[src/rtl/counter_cmd_arbiter.sv]
// Round-robin arbiter that shares one external W-bit counter between NREQ requesters.
// Define SATURATE_EN to suppress INC at all-ones and flag it with rsp_sat.
module counter_cmd_arbiter #(
  parameter int NREQ = 4,
  parameter int W    = 8,
  parameter int IDW  = 2
) (
  input  logic              clk,
  input  logic              reset,
  input  logic [NREQ-1:0]   req_valid,
  input  logic [2*NREQ-1:0] req_op,
  input  logic [W*NREQ-1:0] req_data,
  output logic [NREQ-1:0]   req_ready,
  output logic              cnt_reset,
  output logic              cnt_load,
  output logic              cnt_enable,
  output logic [W-1:0]      cnt_data,
  input  logic [W-1:0]      cnt_value,
  output logic              rsp_valid,
  input  logic              rsp_ready,
  output logic [IDW-1:0]    rsp_id,
  output logic [W-1:0]      rsp_count,
  output logic              rsp_sat
);

  localparam logic [1:0] OP_READ  = 2'b00;
  localparam logic [1:0] OP_INC   = 2'b01;
  localparam logic [1:0] OP_LOAD  = 2'b10;
  localparam logic [1:0] OP_CLEAR = 2'b11;
  localparam int         NEXT     = 1 << IDW;

  typedef enum logic [1:0] {S_IDLE, S_ISSUE, S_UPDATE, S_RESP} state_t;

  state_t         state_q, state_d;
  logic [IDW-1:0] ptr_q, ptr_d;
  logic [IDW-1:0] id_q, id_d;
  logic [1:0]     op_q, op_d;
  logic [W-1:0]   data_q, data_d;
  logic [W-1:0]   count_q, count_d;
  logic           sat_q, sat_d;

  logic [NEXT-1:0] valid_ext;
  logic [IDW-1:0]  cand;
  logic [IDW-1:0]  gnt;
  logic            found;
  logic [NREQ-1:0] gnt_onehot;
  logic [1:0]      gnt_op;
  logic [W-1:0]    gnt_data;

  // Padding to 2**IDW lets the rotating search index with a full IDW-bit value.
  assign valid_ext = NEXT'(req_valid);

  always_comb begin
    cand       = '0;
    gnt        = '0;
    found      = 1'b0;
    gnt_onehot = '0;
    gnt_op     = OP_READ;
    gnt_data   = '0;
    for (int k = 1; k <= NREQ; k++) begin
      cand = IDW'((int'(ptr_q) + k) % NREQ);
      if (!found && valid_ext[cand]) begin
        found = 1'b1;
        gnt   = cand;
      end
    end
    for (int i = 0; i < NREQ; i++) begin
      if (found && gnt == IDW'(i)) begin
        gnt_onehot[i] = 1'b1;
        gnt_op        = req_op[2*i +: 2];
        gnt_data      = req_data[W*i +: W];
      end
    end
  end

  always_comb begin
    state_d    = state_q;
    ptr_d      = ptr_q;
    id_d       = id_q;
    op_d       = op_q;
    data_d     = data_q;
    count_d    = count_q;
    sat_d      = sat_q;
    req_ready  = '0;
    cnt_reset  = 1'b0;
    cnt_load   = 1'b0;
    cnt_enable = 1'b0;
    cnt_data   = '0;
    rsp_valid  = 1'b0;
    rsp_sat    = 1'b0;
    case (state_q)
      S_IDLE: begin
        if (found) begin
          // A grant offered while reset is low would be lost, so it is withheld.
          req_ready = gnt_onehot & {NREQ{reset}};
          state_d   = S_ISSUE;
          ptr_d     = gnt;
          id_d      = gnt;
          op_d      = gnt_op;
          data_d    = gnt_data;
`ifdef SATURATE_EN
          sat_d     = (gnt_op == OP_INC) && (cnt_value == {W{1'b1}});
`else
          sat_d     = 1'b0;
`endif
        end
      end
      S_ISSUE: begin
        case (op_q)
          OP_CLEAR: cnt_reset = 1'b1;
          OP_LOAD: begin
            cnt_load = 1'b1;
            cnt_data = data_q;
          end
          OP_INC:   cnt_enable = !sat_q;
          default:  ;
        endcase
        state_d = S_UPDATE;
      end
      S_UPDATE: begin
        count_d = cnt_value;
        state_d = S_RESP;
      end
      S_RESP: begin
        rsp_valid = 1'b1;
        rsp_sat   = sat_q;
        if (rsp_ready) state_d = S_IDLE;
      end
      default: state_d = S_IDLE;
    endcase
  end

  always_ff @(posedge clk) begin
    if (!reset) begin
      state_q <= S_IDLE;
      ptr_q   <= IDW'(NREQ - 1);
      id_q    <= '0;
      op_q    <= OP_READ;
      data_q  <= '0;
      count_q <= '0;
      sat_q   <= 1'b0;
    end else begin
      state_q <= state_d;
      ptr_q   <= ptr_d;
      id_q    <= id_d;
      op_q    <= op_d;
      data_q  <= data_d;
      count_q <= count_d;
      sat_q   <= sat_d;
    end
  end

  assign rsp_id    = id_q;
  assign rsp_count = count_q;

endmodule

[config.mk]
export PLATFORM = asap7
export DESIGN_NAME = counter_cmd_arbiter
export DESIGN_NICKNAME = d
export VERILOG_FILES = /design/src/rtl/counter_cmd_arbiter.sv
export SDC_FILE = /design/constraint.sdc
export NUM_CORES = 1
export LEC_CHECK = 0
export BUFFER_PORTS_ARGS = -buffer_cell BUFx2_ASAP7_75t_R
export CAP_MARGIN = 40
export CORE_MARGIN = 2
export CORE_UTILIZATION = 52
export CORNER = TC
export CTS_CLUSTER_SIZE = 25
export DETAILED_ROUTE_END_ITERATION = 7
export GPL_TIMING_DRIVEN = 0
export PLACE_DENSITY = 0.87
export SLEW_MARGIN = 20
export SYNTH_ARGS = -nofsm -noshare
export SYNTH_HDL_FRONTEND = slang
export SYNTH_SLANG_ARGS = --single-unit
[constraint.sdc]
# times in ps, capacitances in fF
create_clock -name clk -period 630 [get_ports clk]
set_input_delay 126 -clock clk [delete_from_list [all_inputs] [get_ports clk]]
set_output_delay 126 -clock clk [all_outputs]
set_load 5 [all_outputs]
==> results of run 1 <==
[flip-flops by register name, indices dropped and copies added (netlist names)]
name	cells
rsp_count	8
rsp_id	2
op_q	2
state_q	2
data_q	8
ptr_q	2
[metal layers]
layer  vias to the layer above  GRT usage, %
M2                        1058         13.08
M7                           -             0
M5                           2         6.008
M6                           0             0
M1                         836             -
M4                          55         2.436
M3                         160         12.17
[Yosys cell counts (all sizes together)]
| library cell | n | area (um^2) |
|---|---|---|
| TIELO | 1 | 0.04374 |
| OR2 | 2 | 0.1750 |
| OR3 | 1 | 0.08748 |
| AOI211 | 1 | 0.1750 |
| AOI21 | 13 | 1.516 |
| AND3 | 1 | 0.08748 |
| AO221 | 4 | 0.6269 |
| BUF | 18 | 1.764 |
| NOR2 | 11 | 0.9623 |
| DFFHQN | 24 | 6.998 |
| AO21 | 18 | 1.575 |
| AND2 | 4 | 0.3499 |
| OAI21 | 2 | 0.2333 |
| NAND2 | 4 | 0.3499 |
| OR4 | 2 | 0.2041 |
| OA21 | 1 | 0.1021 |
| AOI221 | 11 | 2.245 |
| NOR3 | 1 | 0.1604 |
| OA222 | 10 | 1.750 |
| AND4 | 4 | 0.4082 |
| AND5 | 1 | 0.1166 |
| INV | 53 | 2.377 |
| OA211 | 9 | 1.050 |
[worst paths after layout]
check,startpoint,endpoint,cells past startpoint
hold reg to reg,rsp_id[0],rsp_id[0],1
setup reg to reg,ptr_q[1],data_q[7],7
setup / recovery,req_valid[1],req_ready[2],8
hold / removal,rsp_id[0],rsp_id[0],1
[report_power, final]
part | total [uW] | leakage (uW) | switching [uW] | internal [uW]
clock network | 18.4 | 0.000205 | 13.4 | 5.01
registers | 56.2 | 0.00541 | 3.45 | 52.8
logic | 55.3 | 0.0191 | 29.6 | 25.7
[layout make-up]
class	count	area, um^2
multi-input combinational	100	12.17
clock buffer	3	0.2187
fill	232	12.31
tap	48	1.400
timing repair buffer	79	5.759
inverter	53	2.377
buffer	18	1.764
tie	1	0.04374
sequential	24	6.998
[cell usage in the layout (no fill, tap or decap)]
cell and instances:
NAND2x1 4, AO21x1 18, BUFx6f 4, BUFx3 5, NOR3x1 1, AND3x1 1, DFFHQNx1 24, AND4x1 4
OR4x1 2, AO221x2 3, BUFx4f 2, TIELOx1 1, AND2x2 4, AO221x1 1, NOR2x1 11, AOI221x1 11
OR3x1 1, AOI21x1 13, OR2x2 2, OA21x2 1, AOI211x1 1, INVx5 1, OAI21x1 2, BUFx2 89
AND5x1 1, OA222x2 10, INVx1 52, OA211x2 9
[cells by family after synthesis]
| group | after synthesis | share of synthesized area, % |
|---|---|---|
| buffers and inverters | 71 | 17.73 |
| AOI/OAI and AO/OA | 69 | 39.70 |
| DFF | 24 | 29.96 |
| other | 1 | 0.1873 |
| and+or+nand+nor | 31 | 12.42 |
[per-stage QoR]
stage / cell area [um^2] / power [uW] / worst slack, ps / util [%]
final: 30.73 / 129.9 / 173.7 / 71.41
after global placement: 30.52 / 112.9 / 177.6 / 70.90
after floorplan: 23.36 / 99.99 / 214.5 / -
after CTS: 30.73 / 130.1 / 175.5 / 71.41
after global routing: 30.73 / 134.2 / 167.1 / 71.41
after detailed placement: 30.52 / 113.6 / 175.5 / 70.90
[worst max-delay path, stage by stage]
cell     delay (ps)
BUFx2            25
NOR2x1           30
OAI21x1          15
AO21x1           26
BUFx2            32
INVx1            13
AND4x1           31
BUFx2            29
==> reports/summary.txt, run 1 <==
PortBufs: 79
fmax: 2.192 GHz
HPWL after DPL: 522.8 um
remaining antenna violation count after routing: 0
die height: 10.70 um
Post-Route WL: 625 um
CORE AREA: 43.04 um^2
TritonRoute pass-1 iters: 4
unrepaired setup endpoints after global routing: no
Crit Path Category: in2out
Synth Cell Area: 23.36 um^2
WP data required: 504 ps
antenna fix cells: 0
pwr dens: 4228 nW/um^2
CTS Sinks: 24
Starting Density: 54.27%
WL M4: 65 um
clk buf depth: 2
final std cells w/o fill: 326
CTS Hold Bufs: 0
clock root cell: BUFx2
Worst setup SP type: input port
WL M2: 212 um
first-pass GRT wire length: 973 um
CTS H-tree lvls: 1
CTS tree: done
number of global-route vias before repair: 2033
Iter 0 DRT Violations: 35
worst rel slew slack: 82.03%
Leak: 0.02474 uW
worst vdd ir: 779.3 uV
Crit path arrival time: 330 ps
GPL Wtd Cong: 0.5214
post-CTS setup repair buffer count: 0
wire length on M3: 265 um
Syn Inst Count: 196
final setup fails: 0
P&R area growth vs syn: 31.59%
Post-Route Hold Slack: 59.03 ps
Worst-path clk slew: 41 ps
Synth Area per Inst: 0.1192 um^2
Tcrit/Tclk final: 72.43%
placed cells: 323
worst hold path type: reg2reg
final-report hold violation count: 0
row cnt: 24
clock latency on the worst-skew pair: 49 ps
critical path fanouts, max: 10
status: finished, final reports clean
vias: 2111
Worst-Margin Slew: 57.50 ps
Seq/Total Area, Yosys: 29.96%
grt total ovfl: 0
Clock Skew: 2.412 ps
DIE WIDTH: 10.70 um
layout cell share with drive strength beyond 1: 46.76%
num ports: 82
post-synth cell types: 28
Die ar.: 114.5 um^2
total CTS buffers: 3
TNS Setup: 0 ps
wire per inst: 1.917 um
GRT Util Overall: 6.805%
register bit total from synthesis: 24
max_cap viols: 0
Post-CTS Resized: 0
critical path endpoint category: output port
Via-to-Cell Ratio: 6.475
fin crit period: 456.3 ps
fin nets: 335
reg2reg setup slack: 387 ps
Slew Viols, Final: 0
DRC: 0
syn_nets: 251
Ys Warns: 1
largest net degree at the start of global routing: 13
Note: power is estimated with default switching activity, not from simulation.
==> run 2, diff against run 1 <==
- CORE_UTILIZATION: 52 -> 49
- PLACE_DENSITY: 0.87 -> 0.83
- clock period: 630 -> 450 ps (I/O delays scaled with it)
==> run 2 against run 1 <==
Design area rose by 0.38%. Die area is 3.8% higher. Register-to-register slack lost 180 ps. Cell count increased by 0.31%. Sequential cell count unchanged.
==> reports/summary.txt, run 2 (synthesis results as in run 1) <==
final setup fails: 0 (unchanged)
GPL Wtd Cong: 0.5238 (+0.46%)
hold path start: req_data[11]
grt peak-use layer: M2
TNS Setup: 0 ps (unchanged)
die height: 10.90 um (+1.9%)
num ports: 82 (unchanged)
max_cap viols: 0 (unchanged)
Die ar.: 118.9 um^2 (+3.8%)
M3 Track Usage GR: 11.47% (-0.70 points)
Slew Viols, Final: 0 (unchanged)
Iter 0 DRT Violations: 41 (+17%)
vias: 2060 (-2.4%)
PortBufs: 79 (unchanged)
clk buf depth: 2 (unchanged)
remaining antenna violation count after routing: 0 (unchanged)
worst r2r src: ptr_q[0]
fmax: 2.488 GHz
antenna fix cells: 0 (unchanged)
largest net degree at the start of global routing: 14 (+1)
CTS H-tree lvls: 1 (unchanged)
critical path endpoint category: output port
Post-CTS Resized: 0 (unchanged)
Tcrit/Tclk final: 89.32%
worst rel slew slack: 82.38% (+0.35 points)
fin crit period: 402.0 ps
grt total ovfl: 0 (unchanged)
P&R area growth vs syn: 32.09%
critical path fanouts, max: 10 (unchanged)
total CTS buffers: 3 (unchanged)
Worst-Margin Slew: 56.40 ps (-1.106 ps)
Clock Skew: 3.573 ps (+1.160 ps)
first-pass GRT wire length: 972 um (-0.10%)
area occupied by registers: 6.998 um^2 (unchanged)
Design Area, Final: 30.85 um^2 (+0.38%)
layout cell share with drive strength beyond 1: 46.95% (+0.19 points)
CTS tree: done
clock latency on the worst-skew pair: 50 ps (about the same)
Starting Density: 52.98% (-1.3 points)
M2 global-route usage: 12.37% (-0.71 points)
Crit path arrival time: 312 ps (-18 ps)
Crit Path Category: reg2out
worst hold path type: in2reg
Post-Route WL: 624 um (-0.16%)
CTS Hold Bufs: 0 (unchanged)
unrepaired setup endpoints after global routing: no
Worst Hold End: data_q[3]
Core Util, Final: 69.97% (-1.4 points)
Worst setup SP type: flip-flop
DP Area: 30.52 um^2 (unchanged)
setup ws final: 48.04 ps (-125.7 ps)
HPWL after DPL: 527.7 um (+0.94%)
R2R depth: 7 (unchanged)
Tot Pwr: 186.5 uW (+44%)
pwr dens: 6047 nW/um^2 (+43%)
post-CTS setup repair buffer count: 0 (unchanged)
worst vdd ir: 1446 uV (+86%)
dpl ws: 66.72 ps (-108.8 ps)
Via-to-Cell Ratio: 6.300 (-2.7%)
clock root cell: BUFx2
wire per inst: 1.908 um (-0.47%)
Leak: 0.02488 uW (+0.55%)
CTS Sinks: 24 (unchanged)
final-report hold violation count: 0 (unchanged)
commonest non-fill, non-tap cell in the layout: BUFx2
fillers: 261 (+13%)
fin nets: 335 (unchanged)
Worst-path clk slew: 42 ps (about the same)
reg2reg setup slack: 205 ps (-181 ps)
RR Endpoint: data_q[5]
area of the multi-input gates: 12.17 um^2 (unchanged)
WHS Path Cells: 3 (+2)
status: finished, final reports clean
most frequent cells in the layout: BUFx2 (89), INVx1 (52), DFFHQNx1 (24)
DRC: 0 (unchanged)
number of global-route vias before repair: 2036 (+0.15%)
WP data required: 360 ps (-144 ps)
M4 Usage GRT: 1.959% (-0.48 points)
row cnt: 24 (unchanged)
DIE WIDTH: 10.90 um (+1.9%)
CORE AREA: 44.09 um^2 (+2.4%)
GRT Util Overall: 6.302% (-0.50 points)
TritonRoute pass-1 iters: 3 (-1)
run 2: cell types whose count changed in the layout (fill, tap and decap cells not counted):
cell	before	now
BUFx4f	2	3
run 2: area by class of cell:
cell class	instances	share of cell area [%]
multi-input combinational	100	39.46
sequential	24	22.68
timing repair buffer	79	18.67
inverter	53	7.703
buffer	18	5.718
tap	48	4.537
clock buffer	4	1.087
tie	1	0.1418
run 2: through the flow:
step	hold WS, ps	cells
3_5_place_dp	61.45	323
3_3_place_gp	61.77	323
2_1_floorplan	56.86	196
6_report	60.86	327
5_1_grt	58.10	327
4_1_cts	59.99	327
run 2: worst max-delay path by stage:
stage	to	start	slack, ps
floorplan	req_ready[0]	req_valid[3]	106
global placement	req_ready[2]	req_valid[1]	69
detailed placement	req_ready[2]	req_valid[1]	67
CTS	req_ready[1]	ptr_q[0]	50
global route	req_ready[1]	ptr_q[0]	40
finish	req_ready[1]	ptr_q[0]	48
run 2: per-layer routing:
| layer | routed length [um] | up-vias | part of all wire [%] |
|---|---|---|---|
| M1 | - | 837 | - |
| M2 | 232 | 1041 | 37 |
| M3 | 264 | 130 | 42 |
| M4 | 52 | 52 | 8.3 |
| M5 | 74 | 0 | 12 |
| M6 | 0 | 0 | 0 |
| M7 | 0 | - | 0 |
run 2: critical path, cell delays in order (launching register included):
cell      delay, ps
DFFHQNx1         73
BUFx6f           30
AO21x1           24
AOI21x1          12
OA21x2           24
BUFx3            31
AND4x1           35
BUFx2            29
run 2: power breakdown:
group | internal (uW) | total (uW) | switching (uW) | leakage, uW
clock network | 11.0 | 30.5 | 19.5 | 0.000341
logic | 36.0 | 77.3 | 41.3 | 0.0191
registers | 73.8 | 78.8 | 4.96 | 0.00541
total | 121 | 187 | 65.7 | 0.0249
==> run 3, diff against run 2 <==
- PLACE_DENSITY: 0.83 -> 0.89
==> run 3 against run 2 <==
Utilization fell by 0.26 points. Critical path depth did not move. Non-clock buffer count did not move. Sequential cell count did not move. First-iteration DRC count rose by 12%. Wire length fell by 0.16%. Worst setup slack improved by 6.6 ps. Fmax rose by 1.7%. Critical path type unchanged.
==> reports/summary.txt, run 3 (synthesis results as in run 1) <==
Worst-Margin Slew: 57.02 ps (+0.6271 ps)
post-CTS setup repair buffer count: 0 (unchanged)
final setup fails: 0 (unchanged)
Post-Route WL: 623 um (-0.16%)
Tot Pwr: 181.5 uW (-2.7%)
num ports: 82 (unchanged)
M4 Usage GRT: 2.092% (+0.13 points)
Iter 0 DRT Violations: 46 (+12%)
CTS H-tree lvls: 1 (unchanged)
unrepaired setup endpoints after global routing: no
CORE AREA: 44.09 um^2 (unchanged)
layout cell share with drive strength beyond 1: 46.76% (-0.19 points)
most frequent cells in the layout: BUFx2 (89), INVx1 (52), DFFHQNx1 (24)
CTS tree: done
Design Area, Final: 30.73 um^2 (-0.38%)
DP Area: 30.52 um^2 (unchanged)
Sequential Power Share: 43.4% (+1.2 points)
clock latency on the worst-skew pair: 48 ps (about the same)
die height: 10.90 um (unchanged)
final-report hold violation count: 0 (unchanged)
Sw Ratio: 35.60% (+0.37 points)
fin nets: 335 (unchanged)
TritonRoute pass-1 iters: 4 (+1)
largest net degree at the start of global routing: 13 (-1)
WP data required: 360 ps (about the same)
fin crit period: 395.4 ps (-6.604 ps)
critical path endpoint category: output port
Starting Density: 52.98% (unchanged)
wire per inst: 1.911 um (+0.15%)
GRT Util Overall: 6.168% (-0.13 points)
status: finished, final reports clean
critical path fanouts, max: 10 (unchanged)
Crit Path Category: reg2out
worst rel slew slack: 82.18% (-0.20 points)
grt total ovfl: 0 (unchanged)
Post-CTS Resized: 0 (unchanged)
Worst-path clk slew: 40 ps (-2 ps)
total CTS buffers: 3 (unchanged)
Clock Skew: 3.614 ps (+0.04158 ps)
Tcrit/Tclk final: 87.86% (-1.5 points)
Worst setup SP type: flip-flop
antenna fix cells: 0 (unchanged)
number of global-route vias before repair: 1963 (-3.6%)
DRC: 0 (unchanged)
combinational share of power: 42.6% (+1.2 points)
Int Power: 116.9 uW (-3.3%)
first-pass GRT wire length: 971 um (-0.10%)
fmax: 2.529 GHz (+1.7%)
Sw Pwr: 64.61 uW (-1.7%)
CTS Sinks: 24 (unchanged)
remaining antenna violation count after routing: 0 (unchanged)
pwr dens: 5905 nW/um^2 (-2.3%)
P&R area growth vs syn: 31.59%
Die ar.: 118.9 um^2 (unchanged)
M2 global-route usage: 12.33% (-0.040 points)
GPL Wtd Cong: 0.5367 (+2.5%)
DIE WIDTH: 10.90 um (unchanged)
CTS Hold Bufs: 0 (unchanged)
clk buf depth: 2 (unchanged)
Slew Viols, Final: 0 (unchanged)
vias: 2090 (+1.5%)
row cnt: 24 (unchanged)
TNS Setup: 0 ps (unchanged)
commonest non-fill, non-tap cell in the layout: BUFx2
worst vdd ir: 1882 uV (+30%)
HPWL after DPL: 533.2 um (+1.0%)
grt peak-use layer: M2
clock root cell: BUFx2
M3 Track Usage GR: 11.52% (+0.051 points)
PortBufs: 79 (unchanged)
Crit path arrival time: 305 ps (-7 ps)
worst hold path type: reg2reg
clock power share: 14.0% (-2.3 points)
Via-to-Cell Ratio: 6.411 (+1.8%)
max_cap viols: 0 (unchanged)
Leak: 0.02474 uW (-0.55%)
-- run 3: changes by cell type in the layout (fill, tap and decap cells not counted) --
cell    previous run  this run
BUFx4f             3         2
-- run 3: cell type report --
type | instances | area [um^2]
Tie cell | 1 | 0.04374
Sequential cell | 24 | 6.998
Inverter | 53 | 2.377
Clock buffer | 3 | 0.2187
Multi-Input combinational cell | 100 | 12.17
Fill cell | 254 | 13.36
Timing Repair Buffer | 79 | 5.759
Buffer | 18 | 1.764
Tap cell | 48 | 1.400
-- run 3: final timing paths --
| check | from | slack [ps] | end | depth (start not counted) |
|---|---|---|---|---|
| worst max-delay path | ptr_q[0] | 55 | req_ready[1] | 7 |
| worst min-delay path | rsp_id[0] | 62 | rsp_id[0] | 1 |
| worst max register to register | ptr_q[1] | 208 | data_q[5] | 7 |
| worst min register to register | rsp_id[0] | 62 | rsp_id[0] | 1 |
-- run 3: worst max-delay path, stage by stage (launching register included) --
cell	delay, ps
DFFHQNx1	71
BUFx6f	29
AO21x1	23
AOI21x1	12
OA21x2	24
BUFx3	32
AND4x1	34
BUFx2	29
-- run 3: power by group through the flow --
| stage | clock, uW | combinational, uW | sequential [uW] |
|---|---|---|---|
| floorplan | 0 | 59.0 | 81.0 |
| global placement | 0 | 76.6 | 81.5 |
| detailed placement | 0 | 77.5 | 81.7 |
| CTS | 25.2 | 77.5 | 78.8 |
| global route | 27.1 | 80.7 | 79.1 |
| finish | 25.5 | 77.2 | 78.8 |
-- run 3: metrics by stage --
| step | util (%) | instances | hold slack [ps] | setup slack (ps) |
|---|---|---|---|---|
| after detailed placement | 69.21 | 323 | 63.64 | 67.91 |
| after global routing | 69.71 | 326 | 62.54 | 45.52 |
| after global placement | 69.21 | 323 | 61.68 | 69.54 |
| final | 69.71 | 326 | 62.09 | 54.65 |
| after CTS | 69.71 | 326 | 62.86 | 54.71 |
| after floorplan | - | 196 | 56.86 | 106.5 |
-- run 3: metal layers --
metal  share of wire, %  wire [um]
M7                    0          0
M3                   43        265
M2                   36        224
M6                    0          0
M5                   10         64
M4                   11         68
